===== config.mk =====
export PLATFORM = asap7
export DESIGN_NAME = alu_mc
export DESIGN_NICKNAME = d
export VERILOG_FILES = /design/src/rtl/alu_pkg.sv /design/src/rtl/alu_div.sv /design/src/rtl/alu_mc.sv
export SDC_FILE = /design/constraint.sdc
export NUM_CORES = 1
export LEC_CHECK = 0
export BUFFER_PORTS_ARGS = -buffer_cell BUFx2_ASAP7_75t_R
export CAP_MARGIN = 40
export CORE_ASPECT_RATIO = 1.5
export CORE_MARGIN = 1.2
export CORE_UTILIZATION = 47
export CORNER = BC
export DETAILED_ROUTE_END_ITERATION = 12
export PLACE_DENSITY = 0.67
export SYNTH_ARGS = -nofsm -noshare
export SYNTH_HDL_FRONTEND = slang
export SYNTH_SLANG_ARGS = --single-unit

===== constraint.sdc =====
# times in ps, capacitances in fF
create_clock -name clk -period 650 [get_ports clk]
set_input_delay 130 -clock clk [delete_from_list [all_inputs] [get_ports clk]]
set_output_delay 130 -clock clk [all_outputs]
set_load 5 [all_outputs]

===== src/rtl/alu_pkg.sv =====
// Shared types and constants for the multi-cycle ALU and its iterative divider.
package alu_pkg;

    typedef enum logic [1:0] {
        ST_IDLE = 2'd0,
        ST_MUL  = 2'd1,
        ST_DIV  = 2'd2,
        ST_DONE = 2'd3
    } alu_state_e;

    typedef enum logic [2:0] {
        F3_ADD  = 3'b000,
        F3_SLL  = 3'b001,
        F3_SLT  = 3'b010,
        F3_SLTU = 3'b011,
        F3_XOR  = 3'b100,
        F3_SR   = 3'b101,
        F3_OR   = 3'b110,
        F3_AND  = 3'b111
    } funct3_e;

    typedef enum logic [2:0] {
        M_MUL    = 3'b000,
        M_MULH   = 3'b001,
        M_MULHSU = 3'b010,
        M_MULHU  = 3'b011,
        M_DIV    = 3'b100,
        M_DIVU   = 3'b101,
        M_REM    = 3'b110,
        M_REMU   = 3'b111
    } mext_e;

    typedef enum logic [1:0] {
        DV_IDLE = 2'd0,
        DV_RUN  = 2'd1,
        DV_FIX  = 2'd2
    } div_phase_e;

    // Special-case results, sliced to XLEN by the users.
    localparam logic [63:0] DIV0_QUOT = 64'hFFFF_FFFF_FFFF_FFFF;
    localparam logic [63:0] OVF_REM   = 64'h0000_0000_0000_0000;

endpackage


===== src/rtl/alu_div.sv =====
// Radix-2 restoring divider: XLEN iteration cycles, then one sign-fixup cycle
// during which done is high and quot/rem are valid.
module alu_div
    import alu_pkg::*;
#(
    parameter int XLEN = 32
) (
    input  logic            clk,
    input  logic            rst_n,
    input  logic            start,
    input  logic            signed_op,
    input  logic [XLEN-1:0] dividend,
    input  logic [XLEN-1:0] divisor,
    output logic            done,
    output logic [XLEN-1:0] quot,
    output logic [XLEN-1:0] rem
);
    localparam int CW = $clog2(XLEN) + 1;

    div_phase_e      phase_q, phase_d;
    logic [CW-1:0]   cnt_q, cnt_d;
    logic [XLEN-1:0] quot_q, quot_d, rem_q, rem_d, dvs_q, dvs_d, dvd_q, dvd_d;
    logic            q_neg_q, q_neg_d, r_neg_q, r_neg_d, div0_q, div0_d, ovf_q, ovf_d;
    logic            a_neg_s, b_neg_s;
    logic [XLEN:0]   rem_sh_s, trial_s;

    // Iteration control and one restoring step per cycle.
    always_comb begin
        phase_d  = phase_q;
        cnt_d    = cnt_q;
        quot_d   = quot_q;
        rem_d    = rem_q;
        dvs_d    = dvs_q;
        dvd_d    = dvd_q;
        q_neg_d  = q_neg_q;
        r_neg_d  = r_neg_q;
        div0_d   = div0_q;
        ovf_d    = ovf_q;
        a_neg_s  = signed_op & dividend[XLEN-1];
        b_neg_s  = signed_op & divisor[XLEN-1];
        rem_sh_s = {rem_q, quot_q[XLEN-1]};
        trial_s  = rem_sh_s - {1'b0, dvs_q};
        case (phase_q)
            DV_IDLE: begin
                if (start) begin
                    phase_d = DV_RUN;
                    cnt_d   = {CW{1'b0}};
                    quot_d  = a_neg_s ? (-dividend) : dividend;
                    rem_d   = {XLEN{1'b0}};
                    dvs_d   = b_neg_s ? (-divisor) : divisor;
                    dvd_d   = dividend;
                    q_neg_d = a_neg_s ^ b_neg_s;
                    r_neg_d = a_neg_s;
                    div0_d  = (divisor == {XLEN{1'b0}});
                    ovf_d   = signed_op && (dividend == {1'b1, {(XLEN-1){1'b0}}})
                              && (divisor == {XLEN{1'b1}});
                end else begin
                    phase_d = DV_IDLE;
                end
            end
            DV_RUN: begin
                if (!trial_s[XLEN]) begin
                    rem_d  = trial_s[XLEN-1:0];
                    quot_d = {quot_q[XLEN-2:0], 1'b1};
                end else begin
                    rem_d  = rem_sh_s[XLEN-1:0];
                    quot_d = {quot_q[XLEN-2:0], 1'b0};
                end
                if (cnt_q == CW'(XLEN-1)) begin
                    phase_d = DV_FIX;
                end else begin
                    cnt_d = cnt_q + CW'(1);
                end
            end
            DV_FIX:  phase_d = DV_IDLE;
            default: phase_d = DV_IDLE;
        endcase
    end

    // Sign fixup and the architecturally defined special cases.
    always_comb begin
        done = (phase_q == DV_FIX);
        quot = {XLEN{1'b0}};
        rem  = {XLEN{1'b0}};
        if (phase_q == DV_FIX) begin
            if (div0_q) begin
                quot = DIV0_QUOT[XLEN-1:0];
                rem  = dvd_q;
            end else if (ovf_q) begin
                quot = dvd_q;
                rem  = OVF_REM[XLEN-1:0];
            end else begin
                quot = q_neg_q ? (-quot_q) : quot_q;
                rem  = r_neg_q ? (-rem_q) : rem_q;
            end
        end else begin
            done = 1'b0;
        end
    end

    // Divider state registers.
    always_ff @(posedge clk or negedge rst_n) begin
        if (!rst_n) begin
            phase_q <= DV_IDLE;
            cnt_q   <= {CW{1'b0}};
            quot_q  <= {XLEN{1'b0}};
            rem_q   <= {XLEN{1'b0}};
            dvs_q   <= {XLEN{1'b0}};
            dvd_q   <= {XLEN{1'b0}};
            q_neg_q <= 1'b0;
            r_neg_q <= 1'b0;
            div0_q  <= 1'b0;
            ovf_q   <= 1'b0;
        end else begin
            phase_q <= phase_d;
            cnt_q   <= cnt_d;
            quot_q  <= quot_d;
            rem_q   <= rem_d;
            dvs_q   <= dvs_d;
            dvd_q   <= dvd_d;
            q_neg_q <= q_neg_d;
            r_neg_q <= r_neg_d;
            div0_q  <= div0_d;
            ovf_q   <= ovf_d;
        end
    end

endmodule


===== src/rtl/alu_mc.sv =====
// Multi-cycle RV32I/RV64I ALU with valid/ready handshake and registered result/flags.
// Define ALU_M_EXT_EN to build the M-extension multiplier and divider.
module alu_mc
    import alu_pkg::*;
#(
    parameter  int XLEN = 32,
    localparam int SHW  = $clog2(XLEN)
) (
    input  logic            clk,
    input  logic            rst_n,
    input  logic            in_valid,
    output logic            in_ready,
    input  logic [XLEN-1:0] rs1,
    input  logic [XLEN-1:0] rs2,
    input  logic [2:0]      funct3,
    input  logic [1:0]      funct7,
    output logic            out_valid,
    input  logic            out_ready,
    output logic [XLEN-1:0] rd,
    output logic            z,
    output logic            n,
    output logic            c,
    output logic            v,
    output logic            illegal,
    output logic            busy
);
    alu_state_e      state_q, state_d;
    logic [XLEN-1:0] rd_q, rd_d, base_res_s, b_op_s, sra_s;
    logic            z_q, z_d, n_q, n_d, c_q, c_d, v_q, v_d, ill_q, ill_d;
    logic            accept_s, base_c_s, base_v_s;
    logic [XLEN:0]   sum_s;
    logic [SHW-1:0]  shamt_s;

    assign in_ready  = (state_q == ST_IDLE) || ((state_q == ST_DONE) && out_ready);
    assign accept_s  = in_valid && in_ready;
    assign out_valid = (state_q == ST_DONE);
    assign busy      = (state_q == ST_MUL) || (state_q == ST_DIV);
    assign rd        = rd_q;
    assign z         = z_q;
    assign n         = n_q;
    assign c         = c_q;
    assign v         = v_q;
    assign illegal   = ill_q;

`ifdef ALU_M_EXT_EN
    logic [XLEN-1:0]   op_a_q, op_a_d, op_b_q, op_b_d;
    logic [1:0]        mop_q, mop_d;
    logic [2*XLEN-1:0] prod_s;
    logic [XLEN-1:0]   mul_res_s, div_quot_s, div_rem_s, div_res_s;
    logic              a_sgn_s, b_sgn_s, div_done_s, div_start_s;

    assign div_start_s = accept_s && funct7[1] && funct3[2];

    alu_div #(.XLEN(XLEN)) u_div (
        .clk      (clk),
        .rst_n    (rst_n),
        .start    (div_start_s),
        .signed_op(~funct3[0]),
        .dividend (rs1),
        .divisor  (rs2),
        .done     (div_done_s),
        .quot     (div_quot_s),
        .rem      (div_rem_s)
    );

    // Both operands are extended to 2*XLEN so one unsigned multiply covers all signedness mixes.
    always_comb begin
        a_sgn_s   = (mop_q == 2'b01) || (mop_q == 2'b10);
        b_sgn_s   = (mop_q == 2'b01);
        prod_s    = {{XLEN{a_sgn_s & op_a_q[XLEN-1]}}, op_a_q}
                  * {{XLEN{b_sgn_s & op_b_q[XLEN-1]}}, op_b_q};
        mul_res_s = (mop_q == 2'b00) ? prod_s[XLEN-1:0] : prod_s[2*XLEN-1:XLEN];
        div_res_s = mop_q[1] ? div_rem_s : div_quot_s;
    end
`endif

    // Single-cycle base operations on the live inputs.
    always_comb begin
        base_res_s = {XLEN{1'b0}};
        base_c_s   = 1'b0;
        base_v_s   = 1'b0;
        b_op_s     = funct7[0] ? ~rs2 : rs2;
        sum_s      = {1'b0, rs1} + {1'b0, b_op_s} + {{XLEN{1'b0}}, funct7[0]};
        shamt_s    = rs2[SHW-1:0];
        sra_s      = $signed(rs1) >>> shamt_s;
        case (funct3)
            F3_ADD: begin
                base_res_s = sum_s[XLEN-1:0];
                base_c_s   = sum_s[XLEN];
                base_v_s   = (rs1[XLEN-1] == b_op_s[XLEN-1]) && (sum_s[XLEN-1] != rs1[XLEN-1]);
            end
            F3_SLL:  base_res_s = rs1 << shamt_s;
            F3_SLT:  base_res_s = {{(XLEN-1){1'b0}}, ($signed(rs1) < $signed(rs2))};
            F3_SLTU: base_res_s = {{(XLEN-1){1'b0}}, (rs1 < rs2)};
            F3_XOR:  base_res_s = rs1 ^ rs2;
            F3_SR: begin
                if (funct7[0]) begin
                    base_res_s = sra_s;
                end else begin
                    base_res_s = rs1 >> shamt_s;
                end
            end
            F3_OR:   base_res_s = rs1 | rs2;
            F3_AND:  base_res_s = rs1 & rs2;
            default: base_res_s = {XLEN{1'b0}};
        endcase
    end

    // FSM next state and result/flag capture.
    always_comb begin
        state_d = state_q;
        rd_d    = rd_q;
        z_d     = z_q;
        n_d     = n_q;
        c_d     = c_q;
        v_d     = v_q;
        ill_d   = ill_q;
`ifdef ALU_M_EXT_EN
        op_a_d  = op_a_q;
        op_b_d  = op_b_q;
        mop_d   = mop_q;
`endif
        if (accept_s) begin
            if (!funct7[1]) begin
                rd_d    = base_res_s;
                z_d     = (base_res_s == {XLEN{1'b0}});
                n_d     = base_res_s[XLEN-1];
                c_d     = base_c_s;
                v_d     = base_v_s;
                ill_d   = 1'b0;
                state_d = ST_DONE;
            end else begin
`ifdef ALU_M_EXT_EN
                op_a_d  = rs1;
                op_b_d  = rs2;
                mop_d   = funct3[1:0];
                state_d = funct3[2] ? ST_DIV : ST_MUL;
`else
                rd_d    = {XLEN{1'b0}};
                z_d     = 1'b0;
                n_d     = 1'b0;
                c_d     = 1'b0;
                v_d     = 1'b0;
                ill_d   = 1'b1;
                state_d = ST_DONE;
`endif
            end
        end else begin
            case (state_q)
                ST_IDLE: state_d = ST_IDLE;
                ST_DONE: state_d = out_ready ? ST_IDLE : ST_DONE;
`ifdef ALU_M_EXT_EN
                ST_MUL: begin
                    rd_d    = mul_res_s;
                    z_d     = (mul_res_s == {XLEN{1'b0}});
                    n_d     = mul_res_s[XLEN-1];
                    c_d     = 1'b0;
                    v_d     = 1'b0;
                    ill_d   = 1'b0;
                    state_d = ST_DONE;
                end
                ST_DIV: begin
                    if (div_done_s) begin
                        rd_d    = div_res_s;
                        z_d     = (div_res_s == {XLEN{1'b0}});
                        n_d     = div_res_s[XLEN-1];
                        c_d     = 1'b0;
                        v_d     = 1'b0;
                        ill_d   = 1'b0;
                        state_d = ST_DONE;
                    end else begin
                        state_d = ST_DIV;
                    end
                end
`endif
                default: state_d = ST_IDLE;
            endcase
        end
    end

    // State and output registers.
    always_ff @(posedge clk or negedge rst_n) begin
        if (!rst_n) begin
            state_q <= ST_IDLE;
            rd_q    <= {XLEN{1'b0}};
            z_q     <= 1'b0;
            n_q     <= 1'b0;
            c_q     <= 1'b0;
            v_q     <= 1'b0;
            ill_q   <= 1'b0;
`ifdef ALU_M_EXT_EN
            op_a_q  <= {XLEN{1'b0}};
            op_b_q  <= {XLEN{1'b0}};
            mop_q   <= 2'b00;
`endif
        end else begin
            state_q <= state_d;
            rd_q    <= rd_d;
            z_q     <= z_d;
            n_q     <= n_d;
            c_q     <= c_d;
            v_q     <= v_d;
            ill_q   <= ill_d;
`ifdef ALU_M_EXT_EN
            op_a_q  <= op_a_d;
            op_b_q  <= op_b_d;
            mop_q   <= mop_d;
`endif
        end
    end

endmodule


==> metrics.yaml <==
run_status:
  status: "finished clean"
timing:
  period_minus_slack_ps: 504.8
  fmax_mhz: 1981
  setup_viol: 0
  maxSlewHeadroom: 0.2334
  skew_ps: 1.497
  finalCritPeriodShare: 0.7767
  rsz0062_at_grt: "no"
  fin_setup_tns_ps: 0
  hold_violations: 0
  worstMarginPinSlew_ps: 245.3
  finalMaxSlewViolations: 0
synth:
  yosysSeqAreaShare: 0.07492
  yosys.area.top_type: "OA211x2"
  synthCells: 1709
  syn_area_um2: 187.2
  synth.most_common_cell: "AO21x1"
  yosysTopAreaCellShare: 0.08535
  async_flop_share: 1.000
  ys_types: 48
  synthTopCellsByCount: "AO21x1, BUFx2, OA211x2, INVx1, NAND2x1"
  synthTopCellsByArea: "OA211x2, AO21x1, DFFASRHQNx1"
  yosysWarnings: 1
  synth-seq-cells: 37
  ys_dominant_reg_cell: "DFFASRHQNx1"
  syn_area_per_cell_um2: 0.1096
min_path:
  hold_class: "reg -> reg"
  hold_end: "rd[21]"
  hold_depth: 1
  hp-start: "rd[21]"
drt:
  wl_m4_um: 696
  via_per_inst: 9.358
  wl_m3_mm: 3.159
  ant_nets: 0
  drc: 0
  drt_iter0_drc: 620
  routed_wl_mm: 6.041
  wl_m2_mm: 1.846
  routedWlPerCell_um: 3.181
  drt_pass1_iterations: 6
  vias: 17770
cts:
  post_cts_resized: 0
  ctsRootBufferMaster: "BUFx8"
  postCtsHoldBufs: 0
  clk_path_buf_depth: 2
  cts_sinks: 37
  clk_pin_slew_ps: 11
  post-cts-setup-buffer-count: 0
  cts_buffers: 5
  htreeDepth: 2
  cts_tree: "done"
  clk_latency_ps: 36
floorplan:
  io-pin-count: 113
  initial_core_util: 0.4793
  dieArea_um2: 501.9
  dieWidth_um: 18.70
  num_rows: 89
  core-area_um2: 390.6
  die_height_um: 26.84
critical_path:
  critPathLaunchType: "input pin"
  r2r_end: "z"
  r2r_cells: 8
  required_ps: 672
  crit_fanout: 35
  arrival_ps: 527
  crit_type: "in -> reg"
  cp-end-kind: "register"
  regToRegStartpoint: "state_q[0]"
  r2r_slack_ps: 406
placement:
  port_buffers: 111
  place.gp.congestion: 0.6875
  hpwl_mm: 4.908
  dpl_cell_area_um2: 191.5
pwr:
  p_int_uw: 362.9
  p_switching_uw: 323.0
  p_sw_frac: 0.4708
  p_leak_nw: 117.7
  p_comb_frac: 0.757
  clkPwrFrac: 0.128
  power_frac_seq: 0.115
  peakVddDrop_v: 0.002948
  power_density_mw_per_mm2: 3555
cells_and_area:
  fillCellCount: 2148
  area_growth_pct: 3.061
  fin_area_um2: 193.0
  insertedDiodeCount: 0
  layout-drive-gt1-share: 0.4195
  multi_input_area_um2: 154.9
  regArea_um2: 14.03
  finalNetCount: 1794
flow_run:
  maxCapViolations: 0
grt:
  grt_max_degree: 88
  grt_usage: 0.1371
  grt_pass1_vias: 14970
  gr-total-overflow: 0
  grt_pass1_wl_mm: 8.706
==> critical path, cell delays in order <==
cell	delay, ps
BUFx3	26
INVx2	62
AND2x2	46
AO221x1	28
AO221x1	30
AO32x1	40
OAI21x1	16
AND3x1	24
AND5x1	33
AND4x1	24
AND4x1	22
AO21x2	15
==> state kept, by name, summed over array words and instances (netlist names) <==
signal   count
c            1
illegal      1
rd          32
state_q      1
v            1
z            1
==> final cells by class <==
class,instances,area share
multi-input combinational,1377,0.8026
sequential,37,0.07269
timing repair buffer,130,0.05191
inverter,131,0.02977
tap,178,0.02690
tie,38,0.008614
clock buffer,8,0.007556
==> kinds of logic (layout without fill, tap and decap cells) <==
| logic type | count (synthesis) | in the layout | synth area share |
|---|---|---|---|
| AOI/OAI and AO/OA | 720 | 720 | 0.4714 |
| and+or+nand+nor | 553 | 553 | 0.2691 |
| DFF | 37 | 37 | 0.07492 |
| xor gates and xnor gates | 85 | 85 | 0.07289 |
| other | 2 | 38 | 0.0004673 |
| buffers and inverters | 293 | 269 | 0.09750 |
| adders and majority gates | 19 | 19 | 0.01371 |
==> placed cells by master (no fill, tap or decap), types with 36 or more instances in the layout <==
cell,instances
OA211x2,137
AND3x1,78
AO21x1,171
OA21x2,113
OR2x2,48
OR3x1,110
DFFASRHQNx1,37
NOR2x1,46
XNOR2x2,65
BUFx2,109
INVx1,130
NAND2x1,114
OAI21x1,42
AND2x2,99
AO22x1,36
TIEHIx1,37
==> layer usage <==
layer	GRT usage	up-vias
M4	0.02082	210
M3	0.3023	1502
M7	0	-
M1	-	6321
M2	0.2889	9721
M5	0.04623	14
M6	0	2
==> power groups by stage <==
| stage | registers (mW) | logic [mW] | clock network [mW] |
|---|---|---|---|
| 2_1_floorplan | 0.0793 | 0.441 | 0 |
| 3_3_place_gp | 0.0804 | 0.508 | 0 |
| 6_report | 0.0791 | 0.519 | 0.0876 |
| 5_1_grt | 0.0798 | 0.532 | 0.0911 |
| 4_1_cts | 0.0793 | 0.511 | 0.0883 |
| 3_5_place_dp | 0.0805 | 0.510 | 0 |
==> worst max-delay path by stage <==
stage                     to  cells after the start       from  slack (ps)
after global routing       z                     12  funct7[0]         140
after floorplan            z                     19  funct7[0]         101
after CTS                  z                     12  funct7[0]         161
after global placement     z                     12  funct7[0]         127
final                      z                     12  funct7[0]         145
after detailed placement   z                     12  funct7[0]         124
==> stage by stage <==
stage | hold WS (ps) | worst slack, ps | power (mW) | util | std cells
after global placement | 38.16 | 126.9 | 0.5886 | 0.4903 | 1891
after global routing | 39.61 | 140.2 | 0.7028 | 0.4940 | 1899
after CTS | 39.07 | 160.6 | 0.6787 | 0.4940 | 1899
after detailed placement | 38.79 | 123.7 | 0.5910 | 0.4903 | 1891
after floorplan | 36.87 | 100.9 | 0.5203 | - | 1745
final | 38.69 | 145.2 | 0.6860 | 0.4940 | 1899
Note: power is estimated with default switching activity, not from simulation.
